<file path="src/rtl/cpu_run_ctrl_pkg.sv">
// Shared constants for the CPU run/step/halt controller.
// The state encodings are also decoded by the CPU top level and the debug display.
package cpu_run_ctrl_pkg;

    localparam logic [1:0] ST_IDLE      = 2'b00;
    localparam logic [1:0] ST_RUN       = 2'b01;
    localparam logic [1:0] ST_STEP_WAIT = 2'b10;
    localparam logic [1:0] ST_HALTED    = 2'b11;

    localparam int DEF_DEBOUNCE_CYCLES = 16;
    localparam int DEF_CNT_WIDTH       = 16;

endpackage

</file>
<file path="src/rtl/cpu_run_ctrl_if.sv">
// Board-side bundle of the run controller: divided clock, buttons and halt in,
// CPU enable and status out.
interface cpu_run_ctrl_if
    import cpu_run_ctrl_pkg::*;
#(
    parameter int CNT_WIDTH = DEF_CNT_WIDTH
);
    logic                 SlowClk;
    logic                 BtnRun;
    logic                 BtnStep;
    logic                 Halt;
    logic                 CpuEn;
    logic                 Running;
    logic [CNT_WIDTH-1:0] CycleCount;
    logic [1:0]           StateOut;

    modport master (
        output SlowClk, BtnRun, BtnStep, Halt,
        input  CpuEn, Running, CycleCount, StateOut
    );

    modport slave (
        input  SlowClk, BtnRun, BtnStep, Halt,
        output CpuEn, Running, CycleCount, StateOut
    );
endinterface

</file>
<file path="src/rtl/cpu_run_ctrl_btn_debounce.sv">
// Push-button conditioner: 2-flop synchronizer, stability counter and a
// one-cycle press event on the debounced 0->1 transition only.
module btn_debounce #(
    parameter int DEBOUNCE_CYCLES = 16
) (
    input  logic clk,
    input  logic rst,
    input  logic btn_raw,
    output logic press
);
    localparam int CW = $clog2(DEBOUNCE_CYCLES + 1);

    logic          sync1_q, sync1_d;
    logic          sync2_q, sync2_d;
    logic          level_q, level_d;
    logic          level_dly_q, level_dly_d;
    logic          press_q, press_d;
    logic [CW-1:0] cnt_q, cnt_d;

    // Any sample agreeing with the debounced level restarts the qualification.
    always_comb begin
        sync1_d     = btn_raw;
        sync2_d     = sync1_q;
        level_d     = level_q;
        cnt_d       = '0;
        level_dly_d = level_q;
        press_d     = level_q & ~level_dly_q;
        if (sync2_q != level_q) begin
            if (cnt_q == CW'(DEBOUNCE_CYCLES - 1)) begin
                level_d = ~level_q;
            end else begin
                cnt_d = cnt_q + CW'(1);
            end
        end
    end

    always_ff @(posedge clk or posedge rst) begin
        if (rst) begin
            sync1_q     <= 1'b0;
            sync2_q     <= 1'b0;
            level_q     <= 1'b0;
            level_dly_q <= 1'b0;
            press_q     <= 1'b0;
            cnt_q       <= '0;
        end else begin
            sync1_q     <= sync1_d;
            sync2_q     <= sync2_d;
            level_q     <= level_d;
            level_dly_q <= level_dly_d;
            press_q     <= press_d;
            cnt_q       <= cnt_d;
        end
    end

    assign press = press_q;

endmodule

</file>
<file path="src/rtl/cpu_run_ctrl.sv">
// Turns the divided clock into a single-cycle CPU enable, gated by a
// run/step/halt FSM driven by two debounced buttons and the core halt flag.
module cpu_run_ctrl
    import cpu_run_ctrl_pkg::*;
#(
    parameter int DEBOUNCE_CYCLES = DEF_DEBOUNCE_CYCLES,
    parameter int CNT_WIDTH       = DEF_CNT_WIDTH
) (
    input  logic          Clkin,
    input  logic          Rst,
    cpu_run_ctrl_if.slave bus
);
    logic run_press;
    logic step_press;

    btn_debounce #(.DEBOUNCE_CYCLES(DEBOUNCE_CYCLES)) u_run_btn (
        .clk     (Clkin),
        .rst     (Rst),
        .btn_raw (bus.BtnRun),
        .press   (run_press)
    );

    btn_debounce #(.DEBOUNCE_CYCLES(DEBOUNCE_CYCLES)) u_step_btn (
        .clk     (Clkin),
        .rst     (Rst),
        .btn_raw (bus.BtnStep),
        .press   (step_press)
    );

    logic                 slow_s1_q, slow_s1_d;
    logic                 slow_s2_q, slow_s2_d;
    logic                 slow_s3_q, slow_s3_d;
    logic                 tick_q, tick_d;
    logic [1:0]           state_q, state_d;
    logic                 cpu_en_q, cpu_en_d;
    logic                 running_q, running_d;
    logic [CNT_WIDTH-1:0] count_q, count_d;

    // The tick is registered like the button press events, so both event
    // kinds reach the FSM with the same pipeline alignment.
    always_comb begin
        slow_s1_d = bus.SlowClk;
        slow_s2_d = slow_s1_q;
        slow_s3_d = slow_s2_q;
        tick_d    = slow_s2_q & ~slow_s3_q;
    end

    always_comb begin
        state_d  = state_q;
        cpu_en_d = 1'b0;
        case (state_q)
            ST_IDLE: begin
                if (run_press)       state_d = ST_RUN;
                else if (step_press) state_d = ST_STEP_WAIT;
            end
            ST_RUN: begin
                if (bus.Halt)       state_d = ST_HALTED;
                else if (run_press) state_d = ST_IDLE;
                else if (tick_q)    cpu_en_d = 1'b1;
            end
            ST_STEP_WAIT: begin
                if (bus.Halt)       state_d = ST_HALTED;
                else if (run_press) state_d = ST_RUN;
                else if (tick_q) begin
                    cpu_en_d = 1'b1;
                    state_d  = ST_IDLE;
                end
            end
            ST_HALTED: begin
                if (run_press && !bus.Halt) state_d = ST_IDLE;
            end
            default: state_d = ST_IDLE;
        endcase
        count_d   = cpu_en_d ? count_q + CNT_WIDTH'(1) : count_q;
        running_d = (state_d == ST_RUN);
    end

    always_ff @(posedge Clkin or posedge Rst) begin
        if (Rst) begin
            slow_s1_q <= 1'b0;
            slow_s2_q <= 1'b0;
            slow_s3_q <= 1'b0;
            tick_q    <= 1'b0;
            state_q   <= ST_IDLE;
            cpu_en_q  <= 1'b0;
            running_q <= 1'b0;
            count_q   <= '0;
        end else begin
            slow_s1_q <= slow_s1_d;
            slow_s2_q <= slow_s2_d;
            slow_s3_q <= slow_s3_d;
            tick_q    <= tick_d;
            state_q   <= state_d;
            cpu_en_q  <= cpu_en_d;
            running_q <= running_d;
            count_q   <= count_d;
        end
    end

    assign bus.CpuEn      = cpu_en_q;
    assign bus.Running    = running_q;
    assign bus.CycleCount = count_q;
    assign bus.StateOut   = state_q;

endmodule
</file>
<file path="src/flat_wrapper.sv">
// flat-port wrapper written by rule: the top's interface ports become plain ports
module cpu_run_ctrl_flat import cpu_run_ctrl_pkg::*;
#(
    parameter int DEBOUNCE_CYCLES = DEF_DEBOUNCE_CYCLES,
    parameter int CNT_WIDTH       = DEF_CNT_WIDTH
)
  (Clkin, Rst, bus_SlowClk, bus_BtnRun, bus_BtnStep, bus_Halt, bus_CpuEn, bus_Running, bus_CycleCount, bus_StateOut);
  cpu_run_ctrl_if #(.CNT_WIDTH(CNT_WIDTH)) bus_i ();
  input  logic Clkin;
  input  logic Rst;
  input wire logic [$bits(bus_i.SlowClk)-1:0] bus_SlowClk;
  input wire logic [$bits(bus_i.BtnRun)-1:0] bus_BtnRun;
  input wire logic [$bits(bus_i.BtnStep)-1:0] bus_BtnStep;
  input wire logic [$bits(bus_i.Halt)-1:0] bus_Halt;
  output wire logic [$bits(bus_i.CpuEn)-1:0] bus_CpuEn;
  output wire logic [$bits(bus_i.Running)-1:0] bus_Running;
  output wire logic [$bits(bus_i.CycleCount)-1:0] bus_CycleCount;
  output wire logic [$bits(bus_i.StateOut)-1:0] bus_StateOut;
  assign bus_i.SlowClk = bus_SlowClk;
  assign bus_i.BtnRun = bus_BtnRun;
  assign bus_i.BtnStep = bus_BtnStep;
  assign bus_i.Halt = bus_Halt;
  assign bus_CpuEn = bus_i.CpuEn;
  assign bus_Running = bus_i.Running;
  assign bus_CycleCount = bus_i.CycleCount;
  assign bus_StateOut = bus_i.StateOut;
  cpu_run_ctrl #(.DEBOUNCE_CYCLES(DEBOUNCE_CYCLES), .CNT_WIDTH(CNT_WIDTH)) u_core (.Clkin(Clkin), .Rst(Rst), .bus(bus_i));
endmodule
</file>
<file path="config.mk">
export PLATFORM = ihp-sg13g2
export DESIGN_NAME = cpu_run_ctrl_flat
export DESIGN_NICKNAME = d
export VERILOG_FILES = /design/src/rtl/cpu_run_ctrl_pkg.sv /design/src/rtl/cpu_run_ctrl_if.sv /design/src/rtl/cpu_run_ctrl_btn_debounce.sv /design/src/rtl/cpu_run_ctrl.sv /design/src/flat_wrapper.sv
export SDC_FILE = /design/constraint.sdc
export NUM_CORES = 1
export LEC_CHECK = 0
export BUFFER_PORTS_ARGS = -buffer_cell sg13g2_buf_1
export CAP_MARGIN = 20
export CELL_PAD_IN_SITES_DETAIL_PLACEMENT = 0
export CELL_PAD_IN_SITES_GLOBAL_PLACEMENT = 1
export CORE_MARGIN = 18
export CORE_UTILIZATION = 34
export CTS_CLUSTER_SIZE = 7
export DETAILED_ROUTE_END_ITERATION = 16
export GPL_TIMING_DRIVEN = 0
export PLACE_DENSITY = 0.59
export SYNTH_ARGS = -nofsm -noshare
export SYNTH_HDL_FRONTEND = slang
export SYNTH_SLANG_ARGS = --single-unit
</file>
<file path="constraint.sdc">
create_clock -name Clkin -period 1.6 [get_ports Clkin]
set_input_delay 0.32 -clock Clkin [delete_from_list [all_inputs] [get_ports Clkin]]
set_output_delay 0.32 -clock Clkin [all_outputs]
set_load 0.02 [all_outputs]
</file>
### After elaboration in Yosys (flattened, before gate mapping)

Index checks and enable logic that the tools add are counted.

| cells by class | value |
|---|---|
| multipliers | 0 |
| equal/unequal tests | 8 |
| shift-type cells | 0 |
| bitwise operators | 8 |
| mux-type cells | 17 |
| magnitude comparators | 0 |
| reduce and logical (&&, ||, !) cells | 6 |
| add/sub/neg operators | 3 |
| divide/modulo/power cells | 0 |

Operators with widths:

| cell | count |
|---|---|
| 5-bit two-way mux | 4 |
| 16-bit by 1-bit adder with 16-bit output, second input constant | 1 |
| 2-bit two-way mux | 8 |
| 5-bit by 1-bit adder with 5-bit output, second input constant | 2 |
| 5-bit by 4-bit equality test with 1-bit output, second input constant | 2 |
| 2-bit case mux with 4 select lines | 1 |
| 1-bit inverter | 5 |
| 2-bit by 1-bit equality test with 1-bit output, second input constant | 2 |
| 2-bit equality test, second input constant | 2 |
| 1-bit two-way mux | 4 |
| 2-bit AND reduction | 2 |
| 1-bit AND | 3 |
| 2-bit zero test | 1 |
| 1-bit != test | 2 |
| 2-bit OR reduction | 1 |
| 1-bit logical AND | 1 |
| 1-bit zero test | 1 |

| word-level totals | value |
|---|---|
| register bits | 44 |
| input port bits | 6 |
| word-level logic and storage cells | 62 |
| latch bits | 0 |
| RAM bits | 0 |
| memories kept | 0 |
| output and inout bits | 20 |
| memory bits (read-only) | 0 |

### Depth between registers and ports, before layout

Gate-level depths: netlist of the first run.

| depth | value |
|---|---|
| word-level depth | 5 |
| mapped depth | 5 |
| depth with buffers taken out | 5 |

### Modules after synthesis

A second synthesis of the first run with hierarchy kept.

| unflattened totals | value |
|---|---|
| cell total of the unflattened synthesis | 142 |
| area total of the unflattened synthesis | 3,167.9 sq um |

By module, submodules not included:

| module | seq. area each (sq um) | area each (sq um) | cells an instance | times used |
|---|---|---|---|---|
| cpu_run_ctrl | 1,175.7 | 1,836.1 | 88 | 1 |
| btn_debounce | 489.9 | 665.9 | 27 | 2 |

### Least setup slack after synthesis of the first run

No wires, ideal clock.

| path | value |
|---|---|
| path type | input port to flip-flop |
| start | input bus_Halt |
| end | register u_core.count_q[11], in the netlist u_core.bus.CycleCount[11] |
| stages on the path | 5 |
| data required time | 1.475 ns |
| arrival time | 1.117 ns |
| setup time | 0.125 ns |
| slack | 0.358 ns |
| cell sequence | nand2b_1 > nor4_2 > nor2b_2 > and4_1 > xor2_1 |

| on the way | value |
|---|---|
| longest elaborated chain between the ends | 2 |

Ends and longest elaborated chain:

| item | line | RTL |
|---|---|---|
| start, declared | flat_wrapper.sv:14 | `input wire logic [$bits(bus_i.Halt)-1:0] bus_Halt;` |
| 1-bit two-way mux | cpu_run_ctrl.sv:57 | `if (bus.Halt) state_d = ST_HALTED;` |
| 1-bit two-way mux | - |  |
| end signal, assigned | cpu_run_ctrl.sv:96 | `count_q <= count_d;` |
| end, declared | cpu_run_ctrl.sv:37 | `logic [CNT_WIDTH-1:0] count_q, count_d;` |

Every way passes these cells.
A chain may end at the register's enable or synchronous reset.

### Worst setup path in the final report of the first run

| path | value |
|---|---|
| start | register u_core.state_q[0], in the netlist u_core.bus.StateOut[0] |
| end | register u_core.count_q[11], in the netlist u_core.bus.CycleCount[11] |

| on the way | value |
|---|---|
| longest elaborated chain between the ends | 3 |
| elaborated cells between the ends (all ways) | 4 |

Ends and longest elaborated chain:

| item | line | RTL |
|---|---|---|
| start, declared | cpu_run_ctrl.sv:34 | `logic [1:0] state_q, state_d;` |
| start signal, assigned | cpu_run_ctrl.sv:93 | `state_q <= state_d;` |
| 2-bit by 1-bit equality test with 1-bit output or 2-bit equality test (tied branches) | cpu_run_ctrl.sv:51 | `case (state_q)` |
| 2-bit OR reduction (no source line) (*) | - |  |
| 1-bit two-way mux (*) | - |  |

Every way passes the cells marked *; elsewhere a longest branch is shown, timed or not.

==> results of run 1 <==
## final timing paths
check	from	end	slack [ns]	cells after the start
worst max-delay path	u_core.bus.StateOut[0]	u_core.bus.CycleCount[11]	0.25	5
worst min-delay path	bus_BtnStep	u_core.u_step_btn.sync1_q	0.17	1
worst max register to register	u_core.bus.StateOut[0]	u_core.bus.CycleCount[11]	0.25	5
worst min register to register	u_core.u_run_btn.sync1_q	u_core.u_run_btn.sync2_q	0.20	0
max in group asynchronous	Rst	u_core.bus.CycleCount[1]	0.82	4
min in group asynchronous	Rst	u_core.tick_q	0.59	3
## registers in the layout (all words and copies together) (netlist names), 2 cells and up
| signal | cells |
|---|---|
| u_core.u_step_btn.cnt_q | 5 |
| u_core.bus.StateOut | 2 |
| u_core.u_run_btn.cnt_q | 5 |
| u_core.bus.CycleCount | 16 |
## cells in the final DEF, fill, tap and decap left out, drive strengths merged, types with 3 or more instances in the layout
cell type | netlist | layout
nand3 | 4 | 4
nand4 | 7 | 7
a21oi | 3 | 3
buf | 1 | 43
nor2b | 6 | 6
nand2 | 7 | 7
and2 | 3 | 3
xnor2 | 16 | 16
inv | 5 | 9
dfrbpq | 44 | 44
nor2 | 12 | 12
xor2 | 10 | 10
## per-stage QoR
stage	power, mW	instance area (um^2)
floorplan	1.545	3103
global placement	1.555	3284
detailed placement	1.561	3342
CTS	2.009	3495
global route	2.048	3495
finish	1.989	3495
## kinds of logic (layout without fill, tap and decap cells)
group | count (synthesis) | after routing | synth area share
flops | 44 | 44 | 0.6947
xor+xnor | 26 | 26 | 0.1216
compound gates | 6 | 6 | 0.01812
simple gates | 47 | 47 | 0.1421
buf+inv | 6 | 52 | 0.01170
mux | 2 | 2 | 0.01170
## layer usage
metal / global-route usage / up-vias / wire length, um
Metal1: - / 561 / -
Metal2: 0.09414 / 422 / 2262
Metal3: 0.05507 / 6 / 1716
Metal4: 0 / 0 / 14
Metal5: 0 / - / 0
## power by group through the flow
stage	registers (mW)	logic, mW	clock network, mW
2_1_floorplan	1.52	0.0246	0
3_5_place_dp	1.52	0.0388	0
3_3_place_gp	1.52	0.0322	0
6_report	1.50	0.0381	0.447
5_1_grt	1.50	0.0440	0.500
4_1_cts	1.50	0.0392	0.466
## final cells by class
class / count / area, um^2
Fill cell: 554 / 5487
Sequential cell: 44 / 2156
Multi-Input combinational cell: 81 / 910.8
Timing Repair Buffer: 33 / 239.5
Clock buffer: 9 / 130.6
Inverter: 5 / 27.22
Clock inverter: 4 / 21.77
Buffer: 1 / 9.072
## cell usage after synthesis (all sizes together)
cell     n
a21oi    3
nor4     2
and3     2
mux2     2
nand3    4
dfrbpq  44
xor2    10
a22oi    1
nor3     1
nand4    7
nor2b    6
inv      5
and2     3
o21ai    2
buf      1
xnor2   16
and4     2
nor2    12
nand2    7
nand2b   1
## critical path: stages (launching register included)
cell and delay (ns):
dfrbpq_1 0.23, xnor2_1 0.15, nor4_2 0.27, nor2b_2 0.27
and4_1 0.21, xor2_1 0.10
==> results.toml, run 1 <==
[status]
status = "complete, no violations"

[routing]
drc = 0
wl_per_cell_um = 22.56
drtIter0Drc = 55
ant_nets = 0
route.final.wire_length_um = 3993
dr.pass1.iters = 2
vias_per_cell = 5.588
vias = 989

[final_layout]
antenna_cells = 0
drive_gt1_frac = 0.06780
instances_no_fill = 177
fin_util = 0.3891
fin_nets = 181
syn2layout_area_growth_pct = 12.63

[placed_design]
dp.cells = 164
gp_congestion = 0.4810
pre_cts_ws_ns = 0.1024
port-buffer-count = 25
hpwlAfterDp_um = 3025

[clocking]
cts_resized = 0
clockBufferDepth = 2
clkSlewWorstSetupHoldPaths_ns = 0.04
htreeDepth = 3
postCtsHoldBufs = 0
cts_sinks = 44
cts_root_buffer = "buf_4"
clkLatencyLatePin_ns = 0.23
numCtsBuffers = 9
cts_tree = "built"
cts_setup_buffers = 0

[floorplan]
num_rows = 25
dieWidth_um = 131.5
dieHeight_um = 131.5
core_um2 = 8981
tap_cells = 0
die_area_um2 = 17300
num_io_pins = 26
initial_core_util = 0.3455

[yosys]
synth_top_area_share = 0.6947
synth_area_leaders = "dfrbpq_1 69%, xnor2_1 7.5%, xor2_1 4.7%"
ys_warn_count = 1
yosysTopAreaCell = "dfrbpq_1"
ys_ff_latch = 44
syn-num-nets = 137
synthCells = 131
synthDistinctLibCells = 22
synth_area_um2 = 3103
syn_area_per_cell_um2 = 23.68
ys_seq_area_frac = 0.6947

[grt]
antenna_found_initial = 0
globalRouteTotalUtil = 0.03602
grt_overflow = 0
grt_max_degree = 9
grt_pass1_vias = 1023
grt_pass1_wl_um = 6595

[power]
leakage_nw = 356.0
vdd_ir_drop_max_mv = 2.864
power_density_nw_per_um2 = 569.2
power_switching_uw = 267.0
combPwrFrac = 0.019
p_seq_frac = 0.756
clkPwrFrac = 0.225
cell_internal_pwr_mw = 1.722
p_sw_frac = 0.1342

[critical_path]
crit_path_end_kind = "register"
start_kind = "register"
required_ns = 1.70
crit_type = "reg -> reg"
critPathMaxFanout = 8
cp.arrival_ns = 1.45

[timing]
fin_crit_sh = 0.8437
slew_headroom = 0.8948
finalClockSkew_ns = 0.004807
hold_viol = 0
setup_ws_ns = 0.2501
fmax_mhz = 740.8
setup_viol = 0
fin_crit_ns = 1.350
hold-worst-slack_ns = 0.1712
rsz0062_at_grt = "no"
drv_fanout = 0
slew_viol_final = 0
tightest_slew_ns = 0.2638
fin_setup_tns_ns = 0

[hold_path]
hold_path_class = "in -> reg"

[flow_run]
max_cap_viol_count = 0
Power figures use the tool's default switching activity.
==> run 2: changes to the inputs <==
PLACE_DENSITY = 0.62   (was 0.59)
clock period = 1.1 ns   (was 1.6 ns; I/O delays follow)
==> run 2 against run 1 <==
Compared with the run above:
- the run now ends with negative setup slack unresolved
- setup slack got worse by 0.32 ns
- core utilization increased by 1.0 points
- critical path depth unchanged
- die area unchanged
- sequential cell count unchanged
- largest power group unchanged
- critical path type unchanged
==> results.toml, run 2 (synthesis results as in run 1) <==
[power]
p_seq_frac = 0.745
vdd_ir_drop_max_mv = 4.001
power_switching_uw = 401.1
leakage_nw = 354.6
power_density_nw_per_um2 = 819.1
p_sw_frac = 0.1366
cell_internal_pwr_mw = 2.535
combPwrFrac = 0.019
power.total_mw = 2.937
clkPwrFrac = 0.236

[grt]
globalRouteTotalUtil = 0.03879
grt_pass1_wl_um = 7171
grt_overflow = 0
grt_max_degree = 9
grt_pass1_vias = 1127
antenna_found_initial = 0

[timing]
slew_viol_final = 0
hold_viol = 0
fin_crit_sh = 1.066
fin_crit_ns = 1.173
drv_fanout = 0
rsz0062_at_grt = "yes"
setup_ws_ns = -0.07272
fin_setup_tns_ns = -0.3329
finalClockSkew_ns = 0.005720
slew_headroom = 0.8994
tightest_slew_ns = 0.2523
setup_viol = 8
fmax_mhz = 852.7

[final_layout]
syn2layout_area_growth_pct = 15.56
drive_gt1_frac = 0.1070
final_cell_mix = "42 x buf_1, 40 x dfrbpq_1, 16 x xnor2_1"
fin_nets = 188
multi_input_area_um2 = 918.1
final_common_cell = "buf_1"
fillers = 546
stdcell_area_um2 = 3585
regArea_um2 = 2163
antenna_cells = 0
largest_reg_flops = 16

[critical_path]
critPathMaxFanout = 7
cp.arrival_ns = 1.28
slowest_delay_ns = 0.23
cp_cell_sequence = "nand4_1, nor4_2, nor2b_2, and4_1, xor2_1"
required_ns = 1.20
crit_path_end_kind = "register"
crit_type = "reg -> reg"
cp_slowest_cell = "nor2b_2"
start_kind = "register"

[routing]
vias = 1047
drtIter0Drc = 60
route.final.wire_length_um = 4250
drc = 0
vias_per_cell = 5.599
dr.pass1.iters = 4
ant_nets = 0
wl_per_cell_um = 22.73

[clocking]
clkLatencyLatePin_ns = 0.23
numCtsBuffers = 9
clockBufferDepth = 2
cts_root_buffer = "buf_4"
cts_tree = "built"
htreeDepth = 3
cts_sinks = 44
clkSlewWorstSetupHoldPaths_ns = 0.04

[placed_design]
place_area_um2 = 3351
gp_congestion = 0.4801
hpwlAfterDp_um = 3133
port-buffer-count = 25

[floorplan]
tap_cells = 0
die_area_um2 = 17300
num_io_pins = 26
core_um2 = 8981
dieHeight_um = 131.5
initial_core_util = 0.3455
dieWidth_um = 131.5
num_rows = 25

[status]
violations = "negative setup slack"
status = "finished, violations left"

[hold_path]
hold_path_class = "in -> reg"

[flow_run]
max_cap_viol_count = 0
-- run 2: final timing paths --
kind	from	endpoint	slack [ns]	cells after the start
max	u_core.bus.CycleCount[2]	u_core.bus.CycleCount[11]	-0.07	5
min	bus_BtnStep	u_core.u_step_btn.sync1_q	0.07	1
max reg2reg	u_core.bus.CycleCount[2]	u_core.bus.CycleCount[11]	-0.07	5
min reg2reg	u_core.u_step_btn.sync1_q	u_core.u_step_btn.sync2_q	0.19	0
max in group asynchronous	Rst	u_core.slow_s1_q	0.23	5
min in group asynchronous	Rst	u_core.u_step_btn.level_dly_q	0.32	3
-- run 2: area by class of cell --
cell class                 instances  share of cell area
clock inverter                     4            0.006073
sequential                        44              0.6032
buffer                             1            0.002530
inverter                           5            0.008097
timing repair buffer              40             0.08148
clock buffer                      12             0.04251
multi-input combinational         81              0.2561
-- run 2: metal layers --
layer   wire length (um)  vias to the layer above  global-route usage
Metal1                 -                      584                   -
Metal2              2246                      456             0.09772
Metal3              1957                        7             0.06200
Metal4                45                        0                   0
Metal5                 0                        -                   0
-- run 2: timing repair --
action | 4_1_cts | 5_1_grt
gates resized for setup | 1 | 2
endpoints found under the setup margin | 8 | 10
pin swaps | 3 | 3
setup buffers | 7 | 0
hold buffers | 0 | 0
-- run 2: per-stage QoR --
step	instances	setup slack, ns	hold slack [ns]	util
3_3_place_gp	156	-0.2571	0.1838	0.3667
4_1_cts	187	-0.04595	0.05746	0.3986
3_5_place_dp	164	-0.2849	0.1845	0.3731
5_1_grt	187	-0.1491	0.04828	0.3992
6_report	187	-0.07272	0.07322	0.3992
2_1_floorplan	131	-0.09155	0.1836	-
-- run 2: power by group through the flow --
stage | Clock, mW | Sequential [mW] | Combinational [mW]
after CTS | 0.718 | 2.19 | 0.0580
final | 0.693 | 2.19 | 0.0560
after global placement | 0 | 2.21 | 0.0470
after detailed placement | 0 | 2.21 | 0.0575
after global routing | 0.782 | 2.19 | 0.0648
after floorplan | 0 | 2.21 | 0.0359
-- run 2: worst max-delay path, delay by kind of cell (launching register included) --
family / cells / cell delay [ns]
xor gates and xnor gates: 1 / 0.10
DFF: 1 / 0.20
and+or+nand+nor: 4 / 0.76
==> run 3: changes to the inputs <==
CORE_UTILIZATION = 42   (was 34)
PLACE_DENSITY = 0.74   (was 0.62)
==> run 3 against run 2 <==
Compared with the run above:
- clock-buffer cell count did not move
- sequential cell count did not move
- routed wire length fell by 1.9%
- register-to-register slack barely moved
- maximum frequency rose by 1.1%
- setup slack improved by 0.013 ns
- sequential share of layout area fell by 0.11 points
- the run still ends with negative setup slack unresolved
- combinational power rose by 0.9%
- cell count rose by 0.53%
- cell area rose by 0.35%
- via count rose by 0.67%
==> results.toml, run 3 (synthesis results as in run 1) <==
[final_layout]
final_common_cell = "buf_1"
final_cell_mix = "44 x buf_1, 38 x dfrbpq_1, 16 x xnor2_1"
fin_nets = 189
stdcell_area_um2 = 3598
syn2layout_area_growth_pct = 15.97
drive_gt1_frac = 0.1117
largest_reg_flops = 16
antenna_cells = 0
fillers = 412

[placed_design]
port-buffer-count = 25
place_area_um2 = 3351
gp_congestion = 0.4562
pre_cts_ws_ns = -0.2993
hpwlAfterDp_um = 2996

[critical_path]
cp.arrival_ns = 1.27
crit_type = "reg -> reg"
rr_endpoint = "u_core.bus.CycleCount[13]"
start_kind = "register"
rrSetupSlack_ns = -0.06
r2r-start = "u_core.bus.CycleCount[3]"
worstSetupEndpoint = "u_core.bus.CycleCount[13]"
r2r_cells = 6
cp-startpoint = "u_core.bus.CycleCount[3]"
critPathMaxFanout = 7
required_ns = 1.21
crit_path_end_kind = "register"

[clocking]
htreeDepth = 3
clockBufferDepth = 2
numCtsBuffers = 9
postCtsHoldBufs = 0
clkLatencyLatePin_ns = 0.23
cts_sinks = 44
cts_tree = "built"
clkSlewWorstSetupHoldPaths_ns = 0.05
cts_root_buffer = "buf_4"

[timing]
rsz0062_at_grt = "yes"
fin_crit_sh = 1.055
hold_viol = 0
setup_viol = 7
drv_fanout = 0
slew_viol_final = 0
setup_ws_ns = -0.06008
fmax_mhz = 862.0
fin_setup_tns_ns = -0.2719
tightest_slew_ns = 0.2366
fin_crit_ns = 1.160
finalClockSkew_ns = 0.004247
slew_headroom = 0.9057

[power]
power.total_mw = 2.934
vdd_ir_drop_max_mv = 4.020
leakage_nw = 233.7
power_density_nw_per_um2 = 815.5

[routing]
route.final.wire_length_um = 4170
wl_per_cell_um = 22.18
ant_nets = 0
drc = 0
dr.pass1.iters = 4
vias = 1054
drtIter0Drc = 51
vias_per_cell = 5.606

[floorplan]
dieHeight_um = 122.0
num_rows = 22
num_io_pins = 26
dieWidth_um = 122.0
die_area_um2 = 14870
core_um2 = 7105
initial_core_util = 0.4367
tap_cells = 0

[status]
status = "finished, violations left"
violations = "negative setup slack"

[flow_run]
max_cap_viol_count = 0

[grt]
grtUsagemetal4 = 0
grt_pass1_vias = 1138
grt_pass1_wl_um = 6868
gr-usage-metal3 = 0.06298
antenna_found_initial = 0
grt_max_degree = 9
metal2_usage = 0.1161
globalRouteTotalUtil = 0.04317
top_usage_layer = "Metal2"
grt_overflow = 0

[hold_path]
hold_start = "bus_BtnStep"
hold_path_class = "in -> reg"
[run 3: cell count changes in the layout (fill, tap and decap cells not counted), sizes merged]
cell / delta
buf: +1
[run 3: cell type report]
type | count | area [um^2] | share of cell area
Buffer | 1 | 9.072 | 0.002521
Sequential cell | 44 | 2166 | 0.6021
Multi-Input combinational cell | 81 | 921.7 | 0.2562
Timing Repair Buffer | 41 | 297.6 | 0.08270
Inverter | 5 | 29.03 | 0.008069
Clock buffer | 12 | 152.4 | 0.04236
Clock inverter | 4 | 21.77 | 0.006051
[run 3: per-layer routing]
layer / vias to the layer above / wire (um)
Metal3: 12 / 1718
Metal2: 464 / 2413
Metal1: 578 / -
Metal4: 0 / 39
Metal5: - / 0
[run 3: timing repair]
| action | CTS | global route |
|---|---|---|
| setup endpoints to repair | 9 | 11 |
| setup buffers | 8 | 0 |
| pin swaps | 4 | 2 |
| gates resized for setup | 1 | 3 |
[run 3: worst min-delay path by stage]
stage,endpoint,slack (ns),cells past startpoint
finish,u_core.u_step_btn.sync1_q,0.07,1
global route,u_core.u_step_btn.sync1_q,0.04,1
CTS,u_core.u_step_btn.sync1_q,0.06,1
detailed placement,u_core.slow_s2_q,0.18,0
global placement,u_core.u_run_btn.sync2_q,0.18,0
floorplan,u_core.slow_s2_q,0.18,0
[run 3: metrics by stage]
stage	util	std cells	hold WS (ns)
6_report	0.5064	188	0.06759
4_1_cts	0.5049	188	0.05920
3_5_place_dp	0.4717	164	0.1842
5_1_grt	0.5064	188	0.04055
3_3_place_gp	0.4635	156	0.1847
2_1_floorplan	-	131	0.1836
[run 3: critical path, stage by stage, from the launching register on]
cell      delay, ns
dfrbpq_2       0.19
nand4_1        0.16
nor4_2         0.18
nor2b_2        0.22
buf_1          0.10
nand3_1        0.09
xnor2_1        0.10
[run 3: power by group]
group,internal (mW),total (mW),switching (mW)
sequential,2.17,2.19,0.0144
combinational,0.0205,0.0565,0.0360
clock,0.342,0.689,0.347
total,2.54,2.93,0.398
